[src/rtl/ff_piso_tx.sv]
// Parallel-in serial-out transmitter with valid/last framing and an optional idle gap between frames.
// First bit appears 1 cycle after acceptance; din_ready only in IDLE, or on the last bit when GAP=0.
module ff_piso_tx #(
  parameter int WIDTH     = 4,
  parameter int MSB_FIRST = 1,
  parameter int GAP       = 1
) (
  input  logic             clk,
  input  logic             rst,
  input  logic [WIDTH-1:0] din,
  input  logic             din_valid,
  output logic             din_ready,
  output logic             D,
  output logic             D_valid,
  output logic             D_last,
  output logic             busy
);

  localparam int            CW       = $clog2(WIDTH);
  localparam logic [CW-1:0] LAST_IDX = CW'(WIDTH - 1);
  localparam logic [3:0]    GAP_END  = (GAP == 0) ? 4'd0 : 4'(GAP - 1);

  typedef enum logic [1:0] {ST_IDLE, ST_SHIFT, ST_GAP} state_t;

  state_t           r_state;
  state_t           w_state_nxt;
  logic [WIDTH-1:0] r_shift;
  logic [CW-1:0]    r_cnt;
  logic [3:0]       r_gap_cnt;
  logic             w_last;
  logic             w_accept;
  logic             w_bit;
  logic [WIDTH-1:0] w_shift_nxt;

  assign w_last    = (r_state == ST_SHIFT) && (r_cnt == LAST_IDX);
  assign din_ready = rst && ((r_state == ST_IDLE) || ((GAP == 0) && w_last));
  assign w_accept  = din_valid && din_ready;

  assign w_bit       = (MSB_FIRST != 0) ? r_shift[WIDTH-1] : r_shift[0];
  assign w_shift_nxt = (MSB_FIRST != 0) ? {r_shift[WIDTH-2:0], 1'b0}
                                        : {1'b0, r_shift[WIDTH-1:1]};

  always_ff @(posedge clk or negedge rst) begin
    if (!rst) begin
      r_state <= ST_IDLE;
    end else begin
      r_state <= w_state_nxt;
    end
  end

  always_comb begin
    w_state_nxt = r_state;
    D           = 1'b0;
    D_valid     = 1'b0;
    D_last      = 1'b0;
    busy        = 1'b0;
    case (r_state)
      ST_IDLE: begin
        if (w_accept) w_state_nxt = ST_SHIFT;
      end
      ST_SHIFT: begin
        D       = w_bit;
        D_valid = 1'b1;
        D_last  = w_last;
        busy    = 1'b1;
        // Back-to-back frames only possible without a gap: stay in SHIFT on a same-edge accept.
        if (w_last) begin
          if (w_accept)      w_state_nxt = ST_SHIFT;
          else if (GAP == 0) w_state_nxt = ST_IDLE;
          else               w_state_nxt = ST_GAP;
        end
      end
      ST_GAP: begin
        busy = 1'b1;
        if (r_gap_cnt == GAP_END) w_state_nxt = ST_IDLE;
      end
      default: w_state_nxt = ST_IDLE;
    endcase
  end

  always_ff @(posedge clk or negedge rst) begin
    if (!rst) begin
      r_shift   <= '0;
      r_cnt     <= '0;
      r_gap_cnt <= '0;
    end else if (w_accept) begin
      r_shift <= din;
      r_cnt   <= '0;
    end else if (r_state == ST_SHIFT) begin
      r_shift   <= w_shift_nxt;
      r_cnt     <= w_last ? '0 : r_cnt + 1'b1;
      r_gap_cnt <= '0;
    end else if (r_state == ST_GAP) begin
      r_gap_cnt <= r_gap_cnt + 4'd1;
    end
  end

endmodule

[config.mk]
export PLATFORM = asap7
export DESIGN_NAME = ff_piso_tx
export DESIGN_NICKNAME = d
export VERILOG_FILES = /design/src/rtl/ff_piso_tx.sv
export SDC_FILE = /design/constraint.sdc
export NUM_CORES = 1
export LEC_CHECK = 0
export BUFFER_PORTS_ARGS = -buffer_cell BUFx2_ASAP7_75t_R
export CAP_MARGIN = 20
export CORE_MARGIN = 2
export CORE_UTILIZATION = 45
export CORNER = TC
export CTS_CLUSTER_SIZE = 8
export DETAILED_ROUTE_END_ITERATION = 12
export PLACE_DENSITY = 0.69
export SYNTH_ARGS = -nofsm -noshare
export SYNTH_HDL_FRONTEND = slang
export SYNTH_SLANG_ARGS = --single-unit
[constraint.sdc]
# times in ps, capacitances in fF
create_clock -name clk -period 413 [get_ports clk]
set_input_delay 0 -clock clk [delete_from_list [all_inputs] [get_ports clk]]
set_output_delay 0 -clock clk [all_outputs]
set_load 2 [all_outputs]
# Word-level counts from Yosys, hierarchy flattened

Cells that the tools add are included.

Register bits after elaboration: 12
Input bits: 7
Output and inout port bits: 5
Word-level logic and storage cells: 39

Add/subtract/negate cells: 2
Eq/ne operators: 6
Multiplexer cells: 16
Bitwise logic cells: 1
Reduce and logical (&&, ||, !) cells: 10

Operators with widths:

| operator                                      | count |
|---|---|
| two-way mux 4 bit                             | 4 |
| two-way mux 2 bit                             | 7 |
| inequality test 2 bit, second input constant  | 3 |
| one-hot mux 2 bit (3 select lines)            | 1 |
| adder 4 x 1 -> 4 bit, second input constant   | 1 |
| == test 2 bit, second input constant          | 2 |
| zero test 4 bit                               | 1 |
| two-way mux 1 bit                             | 4 |
| nonzero test 2 bit                            | 2 |
| logical AND 1 bit                             | 3 |
| AND reduction 3 bit                           | 1 |
| adder 2 x 1 -> 2 bit, second input constant   | 1 |
| == test 2 x 1 -> 1 bit, second input constant | 1 |
| zero test 2 bit                               | 1 |
| AND reduction 2 bit                           | 1 |
| OR reduction 2 bit                            | 1 |
| inverter 1 bit                                | 1 |

# Longest topological paths before layout

Gate-level depths: netlist of run 1.

Depth after elaboration: 6
Depth in mapped cells: 6
Gate-level depth less buffers: 4

# Worst setup path after synthesis of run 1

OpenSTA, ideal clock, no wires.

Path type: register -> register
From: register r_state[1]
To: register r_shift[1]
Setup time: 8.4 ps
Arrival: 194.6 ps
Slack: 210.0 ps
Cell stages (with the launch flop): 7
Buffers on the path: 2
Clock period less this slack: 203.0 ps
Cell sequence: DFFASRHQNx1 -> BUFx4f -> AND3x1 -> BUFx6f -> NAND2x2 -> OA211x2 -> AO21x2

Longest elaborated chain between the ends: 4

Ends and longest elaborated chain:

| what                                                           | RTL line | RTL |
|---|---|---|
| start: declaration                                             | 25       | `state_t r_state;` |
| start signal: assignment                                       | 47       | `r_state <= w_state_nxt;` |
| zero test 2 bit (*)                                            | 36       | `assign din_ready = rst && ((r_state == ST_IDLE) \|\| ((GAP == 0) && w_last));` |
| logical AND 1 bit (*)                                          | 36       |  |
| named net din_ready                                            | 12       | `output logic din_ready,` |
| logical AND 1 bit (*)                                          | 37       | `assign w_accept = din_valid && din_ready;` |
| two-way mux 4 bit / nonzero test 2 bit (equally long branches) | --       |  |
| end signal: assignment                                         | 87       | `r_shift <= din;` |
| end signal: assignment                                         | 90       | `r_shift <= w_shift_nxt;` |
| end: declaration                                               | 27       | `logic [WIDTH-1:0] r_shift;` |

The timed path passes the listed nets; every way through them passes the cells marked *.
A chain may end at the register's enable or synchronous reset.

# Worst setup path after layout of run 1

From: register r_state[1]
To: output D_last

Longest elaborated chain between the ends: 3

Ends and longest elaborated chain:

| what                       | RTL line | RTL |
|---|---|---|
| == test 2 x 1 -> 1 bit (*) | 35, 57   |  |
| logical AND 1 bit          | 35       | `assign w_last = (r_state == ST_SHIFT) && (r_cnt == LAST_IDX);` |
| two-way mux 1 bit (*)      | 57       | `case (r_state)` |
| end: declaration           | 15       | `output logic D_last,` |

Every way passes the cells marked *; elsewhere a longest branch is shown, timed or not.

==> metrics.md, run 1 <==
| Metric | Value |
|---|---|
| Outcome | `finished clean` |
| Placed instance area | `11.6 um2` |
| Hold buffers post-CTS | `13` |
| Vias in the first global route | `682` |
| Leakage power | `8.65 nW` |
| Distinct cells, synth | `23` |
| Max stage delay on crit path | `88 ps` |
| Worst VDD drop | `3.95 mV` |
| MaxCap Viol Count | `0` |
| Critical Path AT | `261 ps` |
| Core Area | `19.8 um2` |
| WL M2 | `63 um` |
| RSZ-0062 raised after global routing | `false` |
| Tmin final | `261 ps` |
| DIE HEIGHT | `8.67 um` |
| CTS sink count | `12` |
| Path depth of the worst reg2reg path | `4` |
| Gr usage total | `3.06%` |
| Syn-to-layout area delta | `32.0%` |
| Num CTS Buffers | `3` |
| Post-synthesis sequential area ratio | `46.3%` |
| Global placer's final weighted congestion | `0.500` |
| CTS tree | `done` |
| Final instance area | `13.0 um2` |
| Final Core Density | `65.4%` |
| Initial core utilization | `49.6%` |
| Dpl hpwl | `135 um` |
| 1st-iter DRT viols | `10` |
| DRC Markers | `0` |
| Post-DRT Antenna Nets | `0` |
| DR vias/cell | `5.39` |
| First-pass GRT wire length | `297 um` |
| Fmax | `3.83 GHz` |
| Final worst slack | `152 ps` |
| Die Width | `8.67 um` |
| YS warnings | `1` |
| M4 WL | `20 um` |
| IO buf count | `11` |
| Synthesized flop and latch total | `12` |
| Period utilisation layout | `63.2%` |
| Critical path's most frequent cell | `INVx1` |
| CP cell instances | `INVx1 -> OR3x1 -> INVx1 -> BUFx2` |
| Synth Instances | `67` |
| Post-CTS Setup Inserts | `0` |
| Total number of vias | `728` |
| Worst Path Required | `413 ps` |
| Routed WL | `174 um` |
| Slowest CP cell | `DFFASRHQNx1` |
| Clock Latency Late Sink | `41 ps` |
| Worst-Margin Slew | `81.5 ps` |
| Max Slew Vio Count | `0` |
| Power per cell area | `13,300 nW/um2` |
| Setup TNS | `0 ps` |
| WL/cell | `1.29 um` |
| CP max FO | `8` |
| Crit Path Class | `reg2out` |
| Die area | `75.2 um2` |
| Fillers | `106` |
| Pin count of the biggest net entering global routing | `13` |
| Pre-CTS WS | `183 ps` |
| Syn Area/Cell | `0.147 um2` |
| Clock slew at reported path FFs | `24 ps` |
| DRT Pass-1 Iters | `2` |
| CTS Buffer Depth | `2` |
| H-tree levels | `1` |
| I/O pin count | `12` |
| Synthesized cell area | `9.83 um2` |
| Worst Hold Class | `in2async` |
| Rows | `16` |
| M3 wire length | `84 um` |
| Diodes inserted | `0` |
| Post-CTS Resized | `0` |
| Slew margin rel. | `74.5%` |
| Hold Vio Cnt, Final | `0` |
| Startpoint Class | `flip-flop` |
| Fin nets | `111` |
| Root Buffer | `BUFx2` |
| Layout Skew | `2.50 ps` |
| Setup violators final | `0` |
| Overflow after GRT | `0` |
| Endpoint class of the critical path | `output pin` |
| Fraction of layout cells with a size suffix above 1 | `36.9%` |
-- cell usage after synthesis --
master / number / share of area, %
AND3x1: 7 / 6.2
BUFx6f: 2 / 3.0
INVx2: 1 / 0.59
OAI21x1: 6 / 7.1
OR2x2: 1 / 0.89
AOI211x1: 2 / 3.6
AO32x1: 1 / 1.2
NAND2x2: 2 / 3.0
BUFx4f: 1 / 1.2
NOR2x1: 1 / 0.89
AND4x1: 1 / 1.0
AO21x1: 7 / 6.2
AND2x4: 1 / 1.5
XOR2x2: 1 / 1.6
OA211x2: 2 / 2.4
TIEHIx1: 1 / 0.45
NAND2x1: 2 / 1.8
INVx1: 8 / 3.6
DFFASRHQNx1: 12 / 46
OR4x1: 2 / 2.1
AND2x2: 1 / 0.89
OR3x1: 4 / 3.6
AO21x2: 1 / 1.0
-- per-stage QoR --
stage	std cells	hold slack (ps)	power (mW)
after floorplan	78	-21.2	0.136
after global placement	118	6.29	0.144
after detailed placement	118	6.16	0.145
after CTS	135	5.21	0.174
after global routing	135	5.78	0.180
final	135	3.61	0.173
-- final cells by class --
cell class / instances / area [um2] / share of cell area [%]
repair buffers: 24 / 1.75 / 13.5
inverters: 9 / 0.408 / 3.15
clock buffers: 4 / 0.394 / 3.03
flip-flops and latches: 12 / 4.55 / 35.1
multi-input cells: 42 / 4.42 / 34.0
well taps: 32 / 0.933 / 7.19
tie cells: 12 / 0.525 / 4.04
-- cell usage in the layout (no fill, tap or decap), drive strengths merged --
cell type  netlist  routed
AND2             2       2
AND3             7       7
AND4             1       1
AO21             8       8
AO32             1       1
AOI211           2       2
BUF              3      28
DFFASRHQN       12      12
INV              9       9
NAND2            4       4
NOR2             1       1
OA211            2       2
OAI21            6       6
OR2              1       1
OR3              4       4
OR4              2       2
TIEHI            1      12
XOR2             1       1
-- final timing paths --
kind                                             start                endpoint  slack, ps
max in group asynchronous                          rst  r_shift[0]$_DFFE_PN0P_        389
worst min-delay path                               rst    r_cnt[0]$_DFFE_PN0P_          4
min in group clk                                din[3]  r_shift[3]$_DFFE_PN0P_         10
worst max-delay path            r_state[1]$_DFFE_PN0P_                  D_last        152
worst max register to register  r_state[0]$_DFFE_PN0P_    r_cnt[0]$_DFFE_PN0P_        179
worst min register to register    r_cnt[1]$_DFFE_PN0P_    r_cnt[1]$_DFFE_PN0P_         71
-- worst max-delay path, delay by kind of cell, from the launching register on --
kind	cells	cell delay [ps]
buf+inv	3	81
simple gates	1	50
flops	1	88
-- power breakdown --
part | total (mW) | internal (mW) | switching (mW)
clock network | 0.0273 | 0.0155 | 0.0118
registers | 0.0642 | 0.0478 | 0.0164
logic | 0.0813 | 0.0405 | 0.0408
total | 0.173 | 0.104 | 0.0691
-- kinds of logic after synthesis --
kind of cell / Yosys count / share of synthesized area, %
simple gates: 22 / 21.8
compound gates: 19 / 21.5
flops: 12 / 46.3
buf+inv: 12 / 8.31
xor+xnor: 1 / 1.63
other cells: 1 / 0.445
-- per-layer routing --
metal  track usage, %  up-vias  part of all wire, %
M1                  -      289                    -
M2               6.48      394                   36
M3               5.55       38                   48
M4               1.65        7                   11
M5               1.35        0                  2.9
M6                  0        0                    0
M7                  0        -                    0
-- flip-flops by register name, indices dropped and copies added (netlist names) --
signal / cells
r_shift: 4
r_state: 2
r_gap_cnt: 4
r_cnt: 2
Note: power is estimated with default switching activity, not from simulation.
==> inputs of run 2 (changes only) <==
--- a/config.mk
+++ b/config.mk
@@ -5,6 +5,7 @@
 export SDC_FILE = /design/constraint.sdc
 export NUM_CORES = 1
 export LEC_CHECK = 0
+export ABC_AREA = 1
 export BUFFER_PORTS_ARGS = -buffer_cell BUFx2_ASAP7_75t_R
 export CAP_MARGIN = 20
 export CORE_MARGIN = 2
==> constraint.sdc (replaced) <==
# times in ps, capacitances in fF
create_clock -name clk -period 260 [get_ports clk]
set_input_delay 0 -clock clk [delete_from_list [all_inputs] [get_ports clk]]
set_output_delay 0 -clock clk [all_outputs]
set_load 2 [all_outputs]
==> metrics.md, run 2 <==
| Metric | Value |
|---|---|
| Outcome | `finished clean` |
| Leakage power | `9.53 nW` |
| Post-synthesis sequential area ratio | `40.9%` |
| Diodes inserted | `0` |
| I/O pin count | `12` |
| Layout Cells excl Fill | `152` |
| Period utilisation layout | `95.2%` |
| Clock Latency Late Sink | `43 ps` |
| Tmin final | `247 ps` |
| Synth area leaders | `DFFASRHQNx1, NAND2x1, NAND2x2` |
| FF-to-FF End | `r_gap_cnt[0]$_DFFE_PN0P_` |
| Worst Path Required | `260 ps` |
| Pin count of the biggest net entering global routing | `13` |
| Num CTS Buffers | `3` |
| CTS tree | `done` |
| 1st-iter DRT viols | `10` |
| Vias in the first global route | `727` |
| Syn-to-layout area delta | `31.7%` |
| Commonest cells after routing, fill and taps aside | `BUFx2, INVx1, DFFASRHQNx1, TIEHIx1, NAND2x1` |
| Setup TNS | `0 ps` |
| RSZ-0062 raised after global routing | `false` |
| Startpoint Class | `flip-flop` |
| Synthesized cell area | `11.1 um2` |
| CTS Buffer Depth | `2` |
| Worst Hold Class | `in2async` |
| Hold Vio Cnt, Final | `0` |
| Total number of vias | `780` |
| Die area | `80.5 um2` |
| Rows | `17` |
| CP max FO | `8` |
| Worst-Margin Slew | `57.3 ps` |
| Commonest non-fill, non-tap cell in the layout | `BUFx2` |
| First-pass GRT wire length | `322 um` |
| Routed WL | `193 um` |
| Fmax | `4.04 GHz` |
| Final instance area | `14.7 um2` |
| DRT Pass-1 Iters | `2` |
| Top flop regs | `r_gap_cnt: 4 flops, r_shift: 4 flops` |
| Worst VDD drop | `7.61 mV` |
| Dpl hpwl | `146 um` |
| DIE HEIGHT | `8.97 um` |
| Post-DRT Antenna Nets | `0` |
| Synth Flop Type | `DFFASRHQNx1` |
| Fraction of layout cells with a size suffix above 1 | `34.7%` |
| CTS sink count | `12` |
| Cell accounting for the most synthesized area | `DFFASRHQNx1` |
| Critical Path AT | `247 ps` |
| Power per cell area | `21,100 nW/um2` |
| MaxCap Viol Count | `0` |
| Post-synth top cells | `INVx1, DFFASRHQNx1, NAND2x1, NOR2x1, NAND2x2` |
| Crit Path Class | `reg2out` |
| H-tree levels | `1` |
| Fin nets | `126` |
| Area fraction of the dominant cell type after synthesis | `40.9%` |
| YS warnings | `1` |
| Overflow after GRT | `0` |
| Global placer's final weighted congestion | `0.513` |
| Initial core utilization | `49.3%` |
| Distinct cells, synth | `21` |
| DR vias/cell | `5.13` |
| Root Buffer | `BUFx2` |
| Cell count after placement | `138` |
| Slew margin rel. | `82.1%` |
| DRC Markers | `0` |
| Post-CTS Resized | `0` |
| Hold_ws | `8.02 ps` |
| Synth Instances | `80` |
| IO buf count | `11` |
| Synthesized flop and latch total | `12` |
| Synth async-reset ratio | `100%` |
| Layout Skew | `2.77 ps` |
| Placed instance area | `13.5 um2` |
| Core Area | `22.6 um2` |
| Max Slew Vio Count | `0` |
| Clock slew at reported path FFs | `24 ps` |
| Most frequent cell after synthesis | `INVx1` |
| Setup violators final | `0` |
| Path depth of the worst reg2reg path | `6` |
| Gr usage total | `3.22%` |
| WL/cell | `1.27 um` |
| Endpoint class of the critical path | `output pin` |
| Syn Area/Cell | `0.139 um2` |
| Reg2reg start | `r_state[0]$_DFFE_PN0P_` |
| R2R setup slack | `39 ps` |
| Die Width | `8.97 um` |
-- run 2: cell types whose count changed after synthesis, moves of 4 or more --
cell	before	now
NOR2x1	1	8
INVx1	8	14
NAND2x1	2	11
NAND3x1	0	4
AND3x1	7	2
-- run 2: kinds of logic after synthesis --
logic type / synth area share [%]
AND/OR/NAND/NOR: 38.1
other: 0.393
flip-flops: 40.9
buffers and inverters: 8.78
AO/OA/AOI/OAI: 11.8
-- run 2: worst max-delay path: stages, from the launching register on --
cell	delay [ps]
DFFASRHQNx1	80
INVx5	19
NAND2x2	21
BUFx3	34
NOR2x1	23
BUFx2	27
-- run 2: area by class of cell --
type / count / area [um2]
fillers: 124 / 7.90
multi-input cells: 50 / 5.55
flip-flops and latches: 12 / 4.55
repair buffers: 24 / 1.81
well taps: 34 / 0.991
inverters: 16 / 0.831
tie cells: 12 / 0.525
clock buffers: 4 / 0.394
-- run 2: metrics by stage --
step / power [mW] / util (%) / setup slack (ps)
after floorplan: 0.229 / - / 34.0
after global placement: 0.259 / 59.9 / 42.1
after detailed placement: 0.260 / 59.9 / 38.6
after CTS: 0.306 / 64.6 / 9.51
after global routing: 0.321 / 65.0 / 5.17
final: 0.309 / 65.0 / 12.5
-- run 2: per-layer routing --
layer | GRT usage, % | up-vias | wire, um
M1 | - | 309 | -
M5 | 1.36 | 0 | 5
M4 | 1.96 | 7 | 17
M7 | 0 | - | 0
M3 | 6.11 | 31 | 91
M2 | 6.36 | 433 | 78
M6 | 0 | 0 | 0
-- run 2: where the power goes --
group	total (mW)	internal, mW	switching [mW]	leakage (nW)
Clock	0.0443	0.0246	0.0197	0.443
Sequential	0.0899	0.0733	0.0166	1.90
Combinational	0.175	0.0689	0.106	7.19
Total	0.309	0.167	0.142	9.53
-- run 2: worst max path at each step --
stage	from	endpoint	slack (ps)	cells past startpoint
after global routing	r_state[0]$_DFFE_PN0P_	D_last	5	5
final	r_state[0]$_DFFE_PN0P_	D_last	13	5
after detailed placement	r_state[0]$_DFFE_PN0P_	r_gap_cnt[0]$_DFFE_PN0P_	39	6
after floorplan	r_state[0]$_DFFE_PN0P_	r_shift[0]$_DFFE_PN0P_	34	6
after global placement	r_state[0]$_DFFE_PN0P_	r_gap_cnt[0]$_DFFE_PN0P_	42	6
after CTS	r_state[0]$_DFFE_PN0P_	D_last	10	5
-- run 2: repair_timing --
action | in CTS | in global routing
setup buffers | 0 | 1
hold buffers | 9 | 0
endpoints found under the hold margin | 16 | 0
endpoints found under the setup margin | 0 | 1
==> inputs of run 3 (changes only) <==
--- a/config.mk
+++ b/config.mk
@@ -8,12 +8,15 @@
 export ABC_AREA = 1
 export BUFFER_PORTS_ARGS = -buffer_cell BUFx2_ASAP7_75t_R
 export CAP_MARGIN = 20
+export CELL_PAD_IN_SITES_DETAIL_PLACEMENT = 0
+export CELL_PAD_IN_SITES_GLOBAL_PLACEMENT = 1
 export CORE_MARGIN = 2
-export CORE_UTILIZATION = 45
+export CORE_UTILIZATION = 44
 export CORNER = TC
 export CTS_CLUSTER_SIZE = 8
 export DETAILED_ROUTE_END_ITERATION = 12
-export PLACE_DENSITY = 0.69
+export PLACE_DENSITY = 0.8
+export SLEW_MARGIN = 20
 export SYNTH_ARGS = -nofsm -noshare
 export SYNTH_HDL_FRONTEND = slang
 export SYNTH_SLANG_ARGS = --single-unit
==> metrics.md, run 3 (synthesis gave the netlist of run 2 again) <==
| Metric | Value |
|---|---|
| Outcome | `finished clean` |
| Root Buffer | `BUFx2` |
| Vias in the first global route | `712` |
| WHS Path Cells | `5` |
| Worst Hold Class | `in2reg` |
| Worst-Margin Slew | `71.2 ps` |
| Slowest CP cell | `DFFASRHQNx1` |
| I/O pin count | `12` |
| Top flop regs | `r_gap_cnt: 4 flops, r_shift: 4 flops` |
| Max Slew Vio Count | `0` |
| Clock Latency Late Sink | `40 ps` |
| Num CTS Buffers | `3` |
| CP max FO | `8` |
| Post-DRT Antenna Nets | `0` |
| Hold Vio Cnt, Final | `0` |
| First-pass GRT wire length | `322 um` |
| Rows | `18` |
| WL M2 | `81 um` |
| Pin count of the biggest net entering global routing | `13` |
| Routed WL | `200 um` |
| DRT Pass-1 Iters | `2` |
| Fin nets | `123` |
| Diodes inserted | `0` |
| Fraction of layout cells with a size suffix above 1 | `32.5%` |
| Fmax | `3.99 GHz` |
| Startpoint Class | `flip-flop` |
| Commonest non-fill, non-tap cell in the layout | `BUFx2` |
| WL/cell | `1.33 um` |
| Path depth of the worst reg2reg path | `6` |
| Initial core utilization | `46.1%` |
| RSZ-0062 raised after global routing | `false` |
| Total number of vias | `738` |
| Clock slew at reported path FFs | `22 ps` |
| Global placer's final weighted congestion | `0.503` |
| M4 WL | `25 um` |
| Crit Path Class | `reg2out` |
| CTS sink count | `12` |
| Period utilisation layout | `96.4%` |
| Leakage power | `8.97 nW` |
| Layout Skew | `2.41 ps` |
| Dpl hpwl | `158 um` |
| Core Area | `24.1 um2` |
| Tmin final | `251 ps` |
| CP cell instances | `NAND2x2 -> BUFx3 -> NOR2x1 -> BUFx2` |
| Final Core Density | `59.2%` |
| Gr usage total | `3.26%` |
| Worst VDD drop | `7.63 mV` |
| Syn-to-layout area delta | `28.6%` |
| Critical Path AT | `251 ps` |
| MaxCap Viol Count | `0` |
| DIE HEIGHT | `9.03 um` |
| H-tree levels | `1` |
| 1st-iter DRT viols | `8` |
| Setup TNS | `0 ps` |
| Layout Cells excl Fill | `150` |
| Slew margin rel. | `77.7%` |
| Max stage delay on crit path | `89 ps` |
| DR vias/cell | `4.92` |
| Overflow after GRT | `0` |
| Die area | `81.5 um2` |
| Worst Path Required | `260 ps` |
| Die Width | `9.03 um` |
| Setup violators final | `0` |
| Commonest cells after routing, fill and taps aside | `BUFx2, INVx1, DFFASRHQNx1, TIEHIx1, NAND2x1` |
| Power per cell area | `20,300 nW/um2` |
| Cell count after placement | `139` |
| M3 wire length | `85 um` |
| CTS Buffer Depth | `2` |
| Endpoint class of the critical path | `output pin` |
| DRC Markers | `0` |
| Top Metal Used | `M5` |
| IO buf count | `11` |
| CTS tree | `done` |
[run 3: cell count changes in the layout (fill, tap and decap cells not counted)]
cell,change
BUFx2,-2
BUFx3,-1
BUFx8,-1
[run 3: what timing repair did]
action	4_1_cts	5_1_grt
setup buffers	0	1
gates resized for setup	0	0
hold buffers	7	0
setup endpoints to repair	0	1
endpoints found under the hold margin	14	0
[run 3: metrics by stage]
stage | setup WS (ps) | area [um2] | hold WS, ps | power [mW]
finish | 9.30 | 14.3 | 1.56 | 0.290
global route | 1.11 | 14.3 | 0.807 | 0.303
CTS | 6.17 | 14.2 | 1.08 | 0.289
detailed placement | 30.7 | 13.5 | 9.29 | 0.259
global placement | 32.6 | 13.5 | 9.11 | 0.257
floorplan | 34.0 | 11.6 | -21.2 | 0.229
[run 3: routing by layer]
layer  up-vias  GRT usage [%]
M7           -              0
M6           0              0
M5           0           1.56
M4           9           1.85
M3          39           5.38
M2         388           7.35
M1         302              -
[run 3: worst max-delay path, delay by kind of cell, from the launching register on]
family | cells | cell delay, ps
simple gates | 2 | 57
buf+inv | 2 | 63
flops | 1 | 88
[run 3: area by class of cell]
type	instances	area, um2
fill	152	9.84
multi-input combinational	50	5.55
sequential	12	4.55
timing repair buffer	21	1.57
tap	36	1.05
inverter	16	0.831
tie	12	0.525
clock buffer	3	0.219
[run 3: power breakdown]
part	internal [mW]	switching [mW]	leakage, nW	total, mW
registers	0.0734	0.0197	1.90	0.0931
clock network	0.0119	0.0172	0.205	0.0291
logic	0.0667	0.101	6.87	0.168
[run 3: path summary, 6_finish.rpt]
check	start	to	slack, ps
worst max register to register	r_state[0]$_DFFE_PN0P_	r_gap_cnt[0]$_DFFE_PN0P_	31
worst max-delay path	r_state[1]$_DFFE_PN0P_	D_last	9
worst min-delay path	din[1]	r_shift[1]$_DFFE_PN0P_	2
max in group asynchronous	rst	r_shift[2]$_DFFE_PN0P_	227
min in group asynchronous	rst	r_state[0]$_DFFE_PN0P_	12
worst min register to register	r_shift[0]$_DFFE_PN0P_	r_shift[0]$_DFFE_PN0P_	59
